==> config.mk <==
export PLATFORM = ihp-sg13g2
export DESIGN_NAME = router_port_tx
export DESIGN_NICKNAME = d
export VERILOG_FILES = /design/src/rtl/router_port_tx.sv
export SDC_FILE = /design/constraint.sdc
export NUM_CORES = 1
export LEC_CHECK = 0
export BUFFER_PORTS_ARGS = -buffer_cell sg13g2_buf_4
export CORE_ASPECT_RATIO = 0.8
export CORE_MARGIN = 25
export CORE_UTILIZATION = 55
export DETAILED_ROUTE_END_ITERATION = 10
export PLACE_DENSITY_LB_ADDON = 0.15
export SYNTH_ARGS = -nofsm -noshare
export SYNTH_HDL_FRONTEND = slang
export SYNTH_SLANG_ARGS = --single-unit
==> constraint.sdc <==
create_clock -name clock -period 1.68 [get_ports clock]
set_input_delay 0.336 -clock clock [delete_from_list [all_inputs] [get_ports clock]]
set_output_delay 0.336 -clock clock [all_outputs]
set_load 0.01 [all_outputs]
==> src/rtl/router_port_tx.sv <==
// Serial packet transmitter for one router input port: 4 address bits, pad, payload LSB first.
// Define ROUTER_TX_CNT_EN to add the tx_count port (packets completed, wraps at 255).
module router_port_tx #(
   parameter int PAD_CYCLES = 10,
   parameter int DATA_W     = 32
) (
   input  logic              clock,
   input  logic              reset,
   input  logic              req_valid,
   output logic              req_ready,
   input  logic [3:0]        req_da,
   input  logic [DATA_W-1:0] req_data,
   output logic              frame_n,
   output logic              valid_n,
   output logic              di,
   output logic              busy
`ifdef ROUTER_TX_CNT_EN
   ,
   output logic [7:0]        tx_count
`endif
);

   localparam int         SW        = DATA_W + 4;
   localparam logic [5:0] DATA_LAST = 6'(DATA_W - 1);
   localparam logic [7:0] PAD_LAST  = 8'(PAD_CYCLES - 1);

   typedef enum logic [2:0] {IDLE, ADDR, PAD, DATA, GAP} state_t;

   state_t        state_q, state_d;
   logic [SW-1:0] sr_q, sr_d;
   logic [5:0]    cnt_q, cnt_d;
   logic [7:0]    pad_q, pad_d;
   logic          frame_n_q, frame_n_d;
   logic          valid_n_q, valid_n_d;
   logic          di_q, di_d;

   always_ff @(posedge clock or posedge reset) begin
      if (reset) state_q <= IDLE;
      else       state_q <= state_d;
   end

   always_comb begin
      state_d = state_q;
      case (state_q)
         IDLE: if (req_valid) state_d = ADDR;
         ADDR: if (cnt_q == 6'd3) state_d = (PAD_CYCLES == 0) ? DATA : PAD;
         PAD:  if (pad_q == PAD_LAST) state_d = DATA;
         DATA: if (cnt_q == DATA_LAST) state_d = GAP;
         GAP:  state_d = IDLE;
         default: state_d = IDLE;
      endcase
   end

   // Everything below computes the value the line shows in the *next* cycle;
   // sr_q[0] is always the next bit to go out.
   always_comb begin
      sr_d      = sr_q;
      cnt_d     = cnt_q;
      pad_d     = pad_q;
      frame_n_d = 1'b1;
      valid_n_d = 1'b1;
      di_d      = 1'b0;
      case (state_q)
         IDLE: if (req_valid) begin
            sr_d      = {req_data, req_da} >> 1;
            cnt_d     = 6'd0;
            frame_n_d = 1'b0;
            di_d      = req_da[0];
         end
         ADDR: begin
            frame_n_d = 1'b0;
            cnt_d     = cnt_q + 6'd1;
            if (cnt_q == 6'd3) begin
               cnt_d = 6'd0;
               pad_d = 8'd0;
               if (PAD_CYCLES == 0) begin
                  valid_n_d = 1'b0;
                  di_d      = sr_q[0];
                  sr_d      = sr_q >> 1;
               end else begin
                  di_d = 1'b1;
               end
            end else begin
               di_d = sr_q[0];
               sr_d = sr_q >> 1;
            end
         end
         PAD: begin
            frame_n_d = 1'b0;
            if (pad_q == PAD_LAST) begin
               valid_n_d = 1'b0;
               di_d      = sr_q[0];
               sr_d      = sr_q >> 1;
               cnt_d     = 6'd0;
            end else begin
               pad_d = pad_q + 8'd1;
               di_d  = 1'b1;
            end
         end
         DATA: if (cnt_q != DATA_LAST) begin
            // frame_n rises with the final payload bit to mark end of packet
            frame_n_d = (cnt_q == DATA_LAST - 6'd1);
            valid_n_d = 1'b0;
            di_d      = sr_q[0];
            sr_d      = sr_q >> 1;
            cnt_d     = cnt_q + 6'd1;
         end
         default: ;
      endcase
   end

   always_ff @(posedge clock or posedge reset) begin
      if (reset) begin
         sr_q      <= '0;
         cnt_q     <= '0;
         pad_q     <= '0;
         frame_n_q <= 1'b1;
         valid_n_q <= 1'b1;
         di_q      <= 1'b0;
      end else begin
         sr_q      <= sr_d;
         cnt_q     <= cnt_d;
         pad_q     <= pad_d;
         frame_n_q <= frame_n_d;
         valid_n_q <= valid_n_d;
         di_q      <= di_d;
      end
   end

   assign frame_n   = frame_n_q;
   assign valid_n   = valid_n_q;
   assign di        = di_q;
   assign req_ready = (state_q == IDLE);
   assign busy      = (state_q != IDLE);

`ifdef ROUTER_TX_CNT_EN
   logic [7:0] tx_count_q, tx_count_d;

   always_comb begin
      tx_count_d = tx_count_q;
      if (state_q == DATA && state_d == GAP) tx_count_d = tx_count_q + 8'd1;
   end

   always_ff @(posedge clock or posedge reset) begin
      if (reset) tx_count_q <= 8'd0;
      else       tx_count_q <= tx_count_d;
   end

   assign tx_count = tx_count_q;
`endif

endmodule

# == After elaboration in Yosys (flattened, before gate mapping) ==
# Index checks and enable logic that the tools add are counted.
# word_totals
ff_bits,56
inputBits,39
latchBits,0
mem_bits_ro,0
mem_bits_rw,0
n_memories,0
# op_classes
reduce_logical,9
n_div,0
bitwise,0
eq_ne,15
n_mux,29
addsub,2
shift,0
mul,0
order_cmp,0
# op_table
cell,count
2-to-1 mux 36 bit,4
one-hot mux 36 bit (4 select lines),1
2-to-1 mux 6 bit,4
one-hot mux 6 bit (4 select lines),1
2-to-1 mux 8 bit,2
one-hot mux 8 bit (2 select lines),1
!= test 2 bit (second input constant),7
== test 6 x 5 -> 1 bit (second input constant),2
2-to-1 mux 3 bit,4
one-hot mux 3 bit (4 select lines),1
adder 8 x 1 -> 8 bit (second input constant),1
== test 8 x 4 -> 1 bit (second input constant),1
2-to-1 mux 1 bit,8
AND reduction 4 bit,2
adder 6 x 1 -> 6 bit (second input constant),1
== test 3 x 2 -> 1 bit (second input constant),2
== test 6 x 2 -> 1 bit (second input constant),1
!= test 6 x 5 -> 1 bit (second input constant),1
AND reduction 5 bit,1
one-hot mux 1 bit (4 select lines),1
nonzero test 4 bit,1
== test 3 x 1 -> 1 bit (second input constant),1
logical NOT 3 bit,1
one-hot mux 1 bit (3 select lines),1
5 further kinds,5

# == Depth between registers and ports, before layout ==
# Gate-level depths: netlist of run 1.
# logic_depth
ltp_word,3
ltp_mapped,9

# == Least setup slack after synthesis of run 1 ==
# No wires, ideal clock.
# synth_timing
path_kind,register -> register
start,register pad_q[0]
end,register sr_q[10]
required_ps,1562
t_arrival_ps,1180
stages_incl_launch_ff,9
setup_time_ps,118
synth_period_minus_slack_ps,1298
path_slack_ps,382
path_cell_list,dfrbpq_1 > nor2b_2 > nand4_1 > a221oi_1 > buf_2 > nand2b_2 > buf_8 > buf_8 > mux2_1
# synth_via
elab_chain_len,3
# synth_lines
item,line,rtl
"start, declared",32,"logic [7:0] pad_q, pad_d;"
"start signal, assigned",123,pad_q <= pad_d;
== test 8 x 4 -> 1 bit,90,if (pad_q == PAD_LAST) begin
!= test 2 bit (no line),n/a,
AND reduction 5 bit (no line),n/a,
"end signal, assigned",121,sr_q <= sr_d;
"end, declared",30,"logic [SW-1:0] sr_q, sr_d;"
# No other way between the ends.
# A chain may end at the register's enable or synchronous reset.

# == Final worst setup path of run 1 ==
# layout_timing
start,register pad_q[0]
end,register sr_q[16]
# Same word-level chain as after synthesis.

==> results.toml, run 1 <==
[grt]
antenna_found_initial = 0
grt_pass1_vias = 1984
grt_pass1_wl_um = 12400
track_usage_pct = 5.25
grt_max_degree = 9
grt_overflow = 0

[floorplan]
nWellTaps = 0
io_pins = 44
die_h_um = 135
die_x_um = 157
start_util_pct = 56.9
row_count = 22
dieArea_um2 = 21200
core_um2 = 8820

[hold_path]
min_from = "sr_q[29]$_DFFE_PP0P_"
hold-path-endpoint = "sr_q[29]$_DFFE_PP0P_"
hold_path_depth = 1
holdCritPathClass = "reg -> reg"

[clock_network]
clk_path_buf_depth = 2
cts_resized = 0
cts_tree = "done"
cts_num_sinks = 55
numCtsBuffers = 9
holdBufCountCts = 0
cts-root-buf = "buf_4"
cts-htree-levels = 3
path_clk_slew_ns = 0.05
insertion_delay_ns = 0.23
cts_setup_buffers = 0

[final_layout]
diodes = 0
area_growth_pct = 17.0
drive_gt1_share_pct = 21.0
postLayoutCellArea_um2 = 5870
fillCellCount = 425
final_nets = 340
fin_cells = 300

[synth]
yosysTopAreaCellShare_pct = 53.7
dominantRegCellSynth = "dfrbpq_1"
synth_seq_area_share_pct = 53.7
synth_area_leaders = "dfrbpq_1 54%, mux2_1 25%, buf_8 1.9%, a21o_1 1.8%, o21ai_1 1.6%"
ys_types = 26
avgSynthCellArea_um2 = 21.4
syn-instance-count = 234
synth_top_area_cell = "dfrbpq_1"
ys_warn_count = 1
synth_area_um2 = 5020
synth_nets = 273
synth-seq-cells = 55
ys_top_cells_by_count = "70 x mux2_1, 55 x dfrbpq_1, 13 x inv_1"
synthMostInstantiatedCell = "mux2_1"

[sta]
setup_slack_ns = 0.154
rsz0062_at_grt = "no"
hold-worst-slack_ns = 0.319
timing.final.crit_share_pct = 90.8
slew_violations = 0
fin_crit_ns = 1.53
relSlewSlack_pct = 82.1
clock_skew_ns = 0.00574
drv_fanout = 0
hold_violations = 0
setup_violations = 0
fmax_mhz = 656
tightest_slew_ns = 0.449
fin_setup_tns_ns = 0

[worst_setup_path]
critical_path_class = "reg -> reg"
r2r-end = "sr_q[16]$_DFFE_PP0P_"
cpPeakStageDelay_ns = 0.25
critPathMaxFanout = 8
critPathSlowestCell = "a221oi_1"
start_kind = "flop"
critPathRequiredTime_ns = 1.80
worst-r2r-setup-slack_ns = 0.15
ff2ff_path_depth = 7
r2r_start = "pad_q[0]$_DFFE_PP0P_"
end_kind = "flop"
critical_path_arrival_ns = 1.64
crit_chain = "nor2b_2 > nand4_1 > a221oi_1 > nand2b_2 > buf_2 > buf_1 > mux2_1"

[flow_run]
cap_violations = 0

[placed_design]
io_buffer_count = 43
gp_congestion = 0.499
place_hpwl_um = 6050
dpl-instance-area_um2 = 5730
place_ws_ns = 0.157
placedCellCount = 290

[power_and_ir_drop]
irDropWorstVdd_uv = 4800
power_density_nw_per_um2 = 718
p_leak_uw = 0.224

[route]
drc = 0
vias_per_cell = 5.94
drtAntennaViolNets = 0
routed_wl_um = 7600
dr_wl_metal4_um = 52
routedWlPerCell_um = 25.3
vias = 1782
metal3WireLength_um = 3580
drt_iter0_drc = 101
wl_metal2_um = 3960
dr.pass1.iters = 4

[run_status]
status = "finished, final reports clean"
==> worst max path at each step <==
stage	startpoint	end
final	pad_q[0]$_DFFE_PP0P_	sr_q[16]$_DFFE_PP0P_
after global routing	pad_q[0]$_DFFE_PP0P_	sr_q[16]$_DFFE_PP0P_
after CTS	pad_q[0]$_DFFE_PP0P_	sr_q[18]$_DFFE_PP0P_
after detailed placement	pad_q[0]$_DFFE_PP0P_	sr_q[19]$_DFFE_PP0P_
after global placement	pad_q[0]$_DFFE_PP0P_	sr_q[15]$_DFFE_PP0P_
after floorplan	reset	cnt_q[0]$_DFFE_PP0P_
==> metal layers <==
layer / share of wire, % / GRT usage [%] / vias to the layer above
Metal5: 0.013 / 0 / -
Metal4: 0.68 / 0 / 2
Metal3: 47 / 9.25 / 20
Metal2: 52 / 12.0 / 766
Metal1: - / - / 994
==> placed cells by master (no fill, tap or decap), drive strengths merged, types with 5 or more instances in the layout <==
master  synthesis  layout
buf            12      77
mux2           70      70
dfrbpq         55      55
inv            13      14
nand2          11      11
nor2            9       9
o21ai           9       9
a21o            7       7
nor3            6       6
a21oi           5       5
nand3           5       5
nand2b          5       5
nor2b           5       5
==> critical path, delay by kind of cell (launching register included) <==
kind / cells / cell delay (ns)
flip-flops: 1 / 0.23
buffers and inverters: 2 / 0.30
multiplexers: 1 / 0.17
AO/OA/AOI/OAI: 1 / 0.25
AND/OR/NAND/NOR: 3 / 0.46
==> where the power goes <==
group | switching (uW) | internal (uW)
clock | 256 | 199
combinational | 393 | 756
sequential | 182 | 2420
total | 831 | 3380
==> state kept, by name, indices dropped and copies added, names as in the netlist <==
name and cells:
sr_q 35, pad_q 8, cnt_q 6, state_q 3, di 1, frame_n 1
valid_n 1
==> logic make-up after synthesis <==
logic type | count (synthesis) | share of synthesized area, %
multiplexers | 70 | 25.3
XOR/XNOR | 4 | 1.16
buffers and inverters | 25 | 4.52
AND/OR/NAND/NOR | 58 | 10.7
AO/OA/AOI/OAI | 22 | 4.59
flip-flops | 55 | 53.7
==> layout make-up <==
class	count	area, um2	share of cell area, %
clock buffer	9	131	2.23
clock inverter	1	5.44	0.0928
inverter	13	70.8	1.21
multi-input combinational	154	2100	35.7
sequential	55	2690	45.9
timing repair buffer	68	871	14.8
==> stage by stage <==
stage / util, % / power, uW
floorplan: - / 3560
global placement: 65.0 / 3780
detailed placement: 65.0 / 3800
CTS: 66.5 / 4250
global route: 66.5 / 4440
finish: 66.5 / 4210
(Power assumes the default switching activity.)
==> run 2, diff against run 1 <==
- PLACE_DENSITY: default -> 0.85
- PLACE_DENSITY_LB_ADDON: 0.15 -> default
==> results.toml, run 2 (synthesis gave the netlist of run 1 again) <==
[floorplan]
row_count = 22
die_h_um = 135
io_pins = 44
start_util_pct = 56.9
dieArea_um2 = 21200
nWellTaps = 0
die_x_um = 157
core_um2 = 8820

[sta]
fin_crit_ns = 1.54
setup_violations = 0
tightest_slew_ns = 0.353
hold-worst-slack_ns = 0.291
slew_violations = 0
clock_skew_ns = 0.00510
relSlewSlack_pct = 85.9
drv_fanout = 0
fmax_mhz = 649
timing.final.crit_share_pct = 91.7
hold_violations = 0
setup_slack_ns = 0.140
rsz0062_at_grt = "no"
fin_setup_tns_ns = 0

[final_layout]
drive_gt1_share_pct = 19.8
largest_reg_flops = 35
top_register = "sr_q"
postLayoutCellArea_um2 = 5870
fin_util_pct = 66.5
final_nets = 343
diodes = 0
layout_commonest_cell = "mux2_1"
area_growth_pct = 16.9
reg.largest.list = "sr_q: 35 flops, pad_q: 8 flops, cnt_q: 6 flops"
final_cell_mix = "70 x mux2_1, 55 x buf_4, 55 x dfrbpq_1, 22 x buf_1, 14 x inv_1"

[power_and_ir_drop]
power_density_nw_per_um2 = 722
irDropWorstVdd_uv = 5190
p_leak_uw = 0.224

[placed_design]
dpl-instance-area_um2 = 5730
gp_congestion = 0.504
place_ws_ns = 0.149
io_buffer_count = 43
place_hpwl_um = 6170

[worst_setup_path]
critPathSlowestCell = "a221oi_1"
critPathMaxFanout = 8
r2r_start = "pad_q[0]$_DFFE_PP0P_"
start_kind = "flop"
end_kind = "flop"
critical_path_class = "reg -> reg"
critPathRequiredTime_ns = 1.80
cpPeakStageDelay_ns = 0.26
critical_path_arrival_ns = 1.66
crit_top_cell = "buf_4"
crit_chain = "nor2b_2 > nand4_1 > a221oi_1 > nand2b_2 > buf_4 > buf_4 > mux2_1"
crit_start = "pad_q[0]$_DFFE_PP0P_"

[clock_network]
cts_num_sinks = 55
cts_tree = "done"
cts-htree-levels = 3
insertion_delay_ns = 0.23
cts_resized = 0
clk_path_buf_depth = 2
numCtsBuffers = 9
cts_setup_buffers = 0
holdBufCountCts = 0
path_clk_slew_ns = 0.05
cts-root-buf = "buf_4"

[route]
routedWlPerCell_um = 25.7
vias = 1860
routed_wl_um = 7780
dr.pass1.iters = 4
drc = 0
drtAntennaViolNets = 0
vias_per_cell = 6.14
drt_iter0_drc = 194

[run_status]
status = "finished, final reports clean"

[flow_run]
cap_violations = 0

[grt]
grt_overflow = 0
track_usage_pct = 5.22
antenna_found_initial = 0
grt_pass1_wl_um = 12300
grt_max_degree = 9
grt_pass1_vias = 2027

[hold_path]
min_from = "req_da[0]"
holdCritPathClass = "in -> reg"
## run 2: cell count changes in the layout (fill, tap and decap cells not counted), sizes merged
cell | before | now
buf | 77 | 80
## run 2: area by class of cell
cell class	count	area (um2)
Timing Repair Buffer	71	869
Inverter	13	70.8
Clock inverter	1	5.44
Sequential cell	55	2690
Clock buffer	9	131
Multi-Input combinational cell	154	2100
Fill cell	415	2960
## run 2: report_power, final
group | total [uW] | switching, uW | internal [uW]
Sequential | 2620 | 193 | 2420
Combinational | 1160 | 408 | 753
Clock | 457 | 257 | 199
Total | 4240 | 859 | 3380
## run 2: layer usage
layer	vias up	wire length, um	GRT usage [%]
Metal1	1003	-	-
Metal2	835	4060	12.9
Metal3	22	3640	8.50
Metal4	0	86	0
Metal5	-	0	0
## run 2: metrics by stage
step                instances  power [uW]
floorplan                 234        3560
global placement          293        3770
detailed placement        293        3810
CTS                       303        4260
global route              303        4440
finish                    303        4240
## run 2: worst max-delay path: cells and delay by family, from the launching register on
kind / cells / cell delay (ns)
AOI/OAI and AO/OA: 1 / 0.26
DFF: 1 / 0.24
and+or+nand+nor: 3 / 0.54
muxes: 1 / 0.14
buffers and inverters: 2 / 0.25
## run 2: worst paths after layout
check	endpoint	slack, ns	depth (start not counted)
worst max-delay path	sr_q[15]$_DFFE_PP0P_	0.14	7
min in group asynchronous	sr_q[11]$_DFFE_PP0P_	0.42	2
worst min-delay path	di$_DFF_PP0_	0.29	3
max in group asynchronous	cnt_q[4]$_DFFE_PP0P_	0.84	4
worst max register to register	sr_q[15]$_DFFE_PP0P_	0.14	7
worst min register to register	sr_q[13]$_DFFE_PP0P_	0.32	1
==> run 3, diff against run 2 <==
- ABC_AREA: default -> 1
- PLACE_DENSITY: 0.85 -> 0.84
==> results.toml, run 3 <==
[floorplan]
dieArea_um2 = 23200
start_util_pct = 58.2
die_h_um = 141
core_um2 = 9850
row_count = 23
io_pins = 44
die_x_um = 164
nWellTaps = 0

[worst_setup_path]
critical_path_class = "reg -> reg"
critical_path_arrival_ns = 1.47
start_kind = "flop"
critPathMaxFanout = 8
critPathRequiredTime_ns = 1.79
end_kind = "flop"

[power_and_ir_drop]
irDropWorstVdd_uv = 8850
power_density_nw_per_um2 = 725
p_leak_uw = 0.259
power_uw = 4620

[sta]
drv_fanout = 0
rsz0062_at_grt = "no"
fin_crit_ns = 1.36
clock_skew_ns = 0.00740
setup_slack_ns = 0.323
fin_setup_tns_ns = 0
tightest_slew_ns = 0.413
slew_violations = 0
fmax_mhz = 737
timing.final.crit_share_pct = 80.8
setup_violations = 0
hold-worst-slack_ns = 0.293
relSlewSlack_pct = 83.5
hold_violations = 0

[final_layout]
fillCellCount = 490
largest_reg_flops = 35
final_nets = 442
fin_util_pct = 64.7
layout_commonest_cell = "nand2_2"
diodes = 0
area_growth_pct = 11.3
top_register = "sr_q"
final_cell_mix = "66 x nand2_2, 55 x dfrbpq_1, 52 x buf_4, 48 x nand3_1, 39 x nand2_1"
drive_gt1_share_pct = 34.3
reg.largest.list = "sr_q: 35 flops, pad_q: 8 flops, cnt_q: 6 flops"

[grt]
track_usage_pct = 5.71
antenna_found_initial = 0
grt_pass1_vias = 2430
grt_overflow = 0
grt_pass1_wl_um = 15000
grt_max_degree = 9

[route]
drc = 0
routed_wl_um = 9370
vias = 2320
routedWlPerCell_um = 23.3
drt_iter0_drc = 142
dr.pass1.iters = 4
vias_per_cell = 5.77
drtAntennaViolNets = 0

[clock_network]
path_clk_slew_ns = 0.05
insertion_delay_ns = 0.23
cts_resized = 0
cts-htree-levels = 3
cts_setup_buffers = 0
numCtsBuffers = 9
cts_tree = "done"
cts-root-buf = "buf_4"
cts_num_sinks = 55
holdBufCountCts = 0
clk_path_buf_depth = 2

[synth]
synthMostInstantiatedCell = "nand2_2"
ys_warn_count = 1
synth_seq_area_share_pct = 47.0
avgSynthCellArea_um2 = 17.1
ys_top_cells_by_count = "66 x nand2_2, 55 x dfrbpq_1, 48 x nand3_1"
synth_area_leaders = "dfrbpq_1 47%, nand2_2 13%, mux2_1 11%, nand3_1 7.6%, nand2_1 4.9%"
synth_nets = 375
ys_types = 25
synth_top_area_cell = "dfrbpq_1"
synth-seq-cells = 55
yosysTopAreaCellShare_pct = 47.0
synth_area_um2 = 5730
syn-instance-count = 336
dominantRegCellSynth = "dfrbpq_1"

[placed_design]
gp_congestion = 0.482
io_buffer_count = 43
place_hpwl_um = 7460
place_ws_ns = 0.306

[flow_run]
cap_violations = 0

[hold_path]
holdCritPathClass = "reg -> reg"

[run_status]
status = "finished, final reports clean"
run 3: critical path, cell delays in order (launching register included):
cell,delay [ns]
dfrbpq_1,0.23
nand2_1,0.09
nor2_2,0.07
nand2_1,0.07
nand2_2,0.05
nand2_2,0.06
nor2_2,0.09
buf_1,0.19
buf_1,0.20
nand3_1,0.14
nand2_2,0.06
run 3: worst paths after layout:
| kind | end | startpoint | slack [ns] | cells after the start |
|---|---|---|---|---|
| setup / recovery | sr_q[4]$_DFFE_PP0P_ | pad_q[0]$_DFFE_PP0P_ | 0.32 | 10 |
| hold / removal | sr_q[23]$_DFFE_PP0P_ | sr_q[23]$_DFFE_PP0P_ | 0.29 | 2 |
| setup reg to reg | sr_q[4]$_DFFE_PP0P_ | pad_q[0]$_DFFE_PP0P_ | 0.32 | 10 |
| hold reg to reg | sr_q[23]$_DFFE_PP0P_ | sr_q[23]$_DFFE_PP0P_ | 0.29 | 2 |
| max in group asynchronous | sr_q[24]$_DFFE_PP0P_ | reset | 0.85 | 4 |
| min in group asynchronous | pad_q[1]$_DFFE_PP0P_ | reset | 0.44 | 2 |
run 3: logic make-up (layout without fill, tap and decap cells):
| kind of cell | Yosys count | count (layout) | synth area share [%] |
|---|---|---|---|
| compound gates | 24 | 24 | 3.80 |
| xor+xnor | 3 | 3 | 0.760 |
| buf+inv | 43 | 109 | 8.74 |
| flops | 55 | 55 | 47.0 |
| mux | 34 | 34 | 10.8 |
| simple gates | 177 | 177 | 28.9 |
run 3: per-stage QoR:
| stage | instances | cell area (um2) |
|---|---|---|
| 2_1_floorplan | 336 | 5730 |
| 3_3_place_gp | 392 | 6240 |
| 3_5_place_dp | 392 | 6240 |
| 4_1_cts | 402 | 6380 |
| 5_1_grt | 402 | 6380 |
| 6_report | 402 | 6380 |
run 3: final cells by class:
| class | count | area [um2] | area share (%) |
|---|---|---|---|
| flip-flops and latches | 55 | 2690 | 42.3 |
| clock buffers | 9 | 131 | 2.05 |
| inverters | 27 | 163 | 2.56 |
| multi-input cells | 238 | 2530 | 39.8 |
| repair buffers | 72 | 847 | 13.3 |
| clock inverters | 1 | 5.44 | 0.0854 |
run 3: power by group:
| part | internal (uW) | switching (uW) |
|---|---|---|
| clock network | 199 | 264 |
| registers | 2450 | 216 |
| logic | 732 | 759 |
| total | 3380 | 1240 |
run 3: per-layer routing:
| metal | track usage [%] | routed length (um) | up-vias |
|---|---|---|---|
| Metal1 | - | - | 1273 |
| Metal2 | 14.1 | 4930 | 996 |
| Metal3 | 9.17 | 4220 | 51 |
| Metal4 | 0.0591 | 222 | 0 |
| Metal5 | 0 | 0 | - |
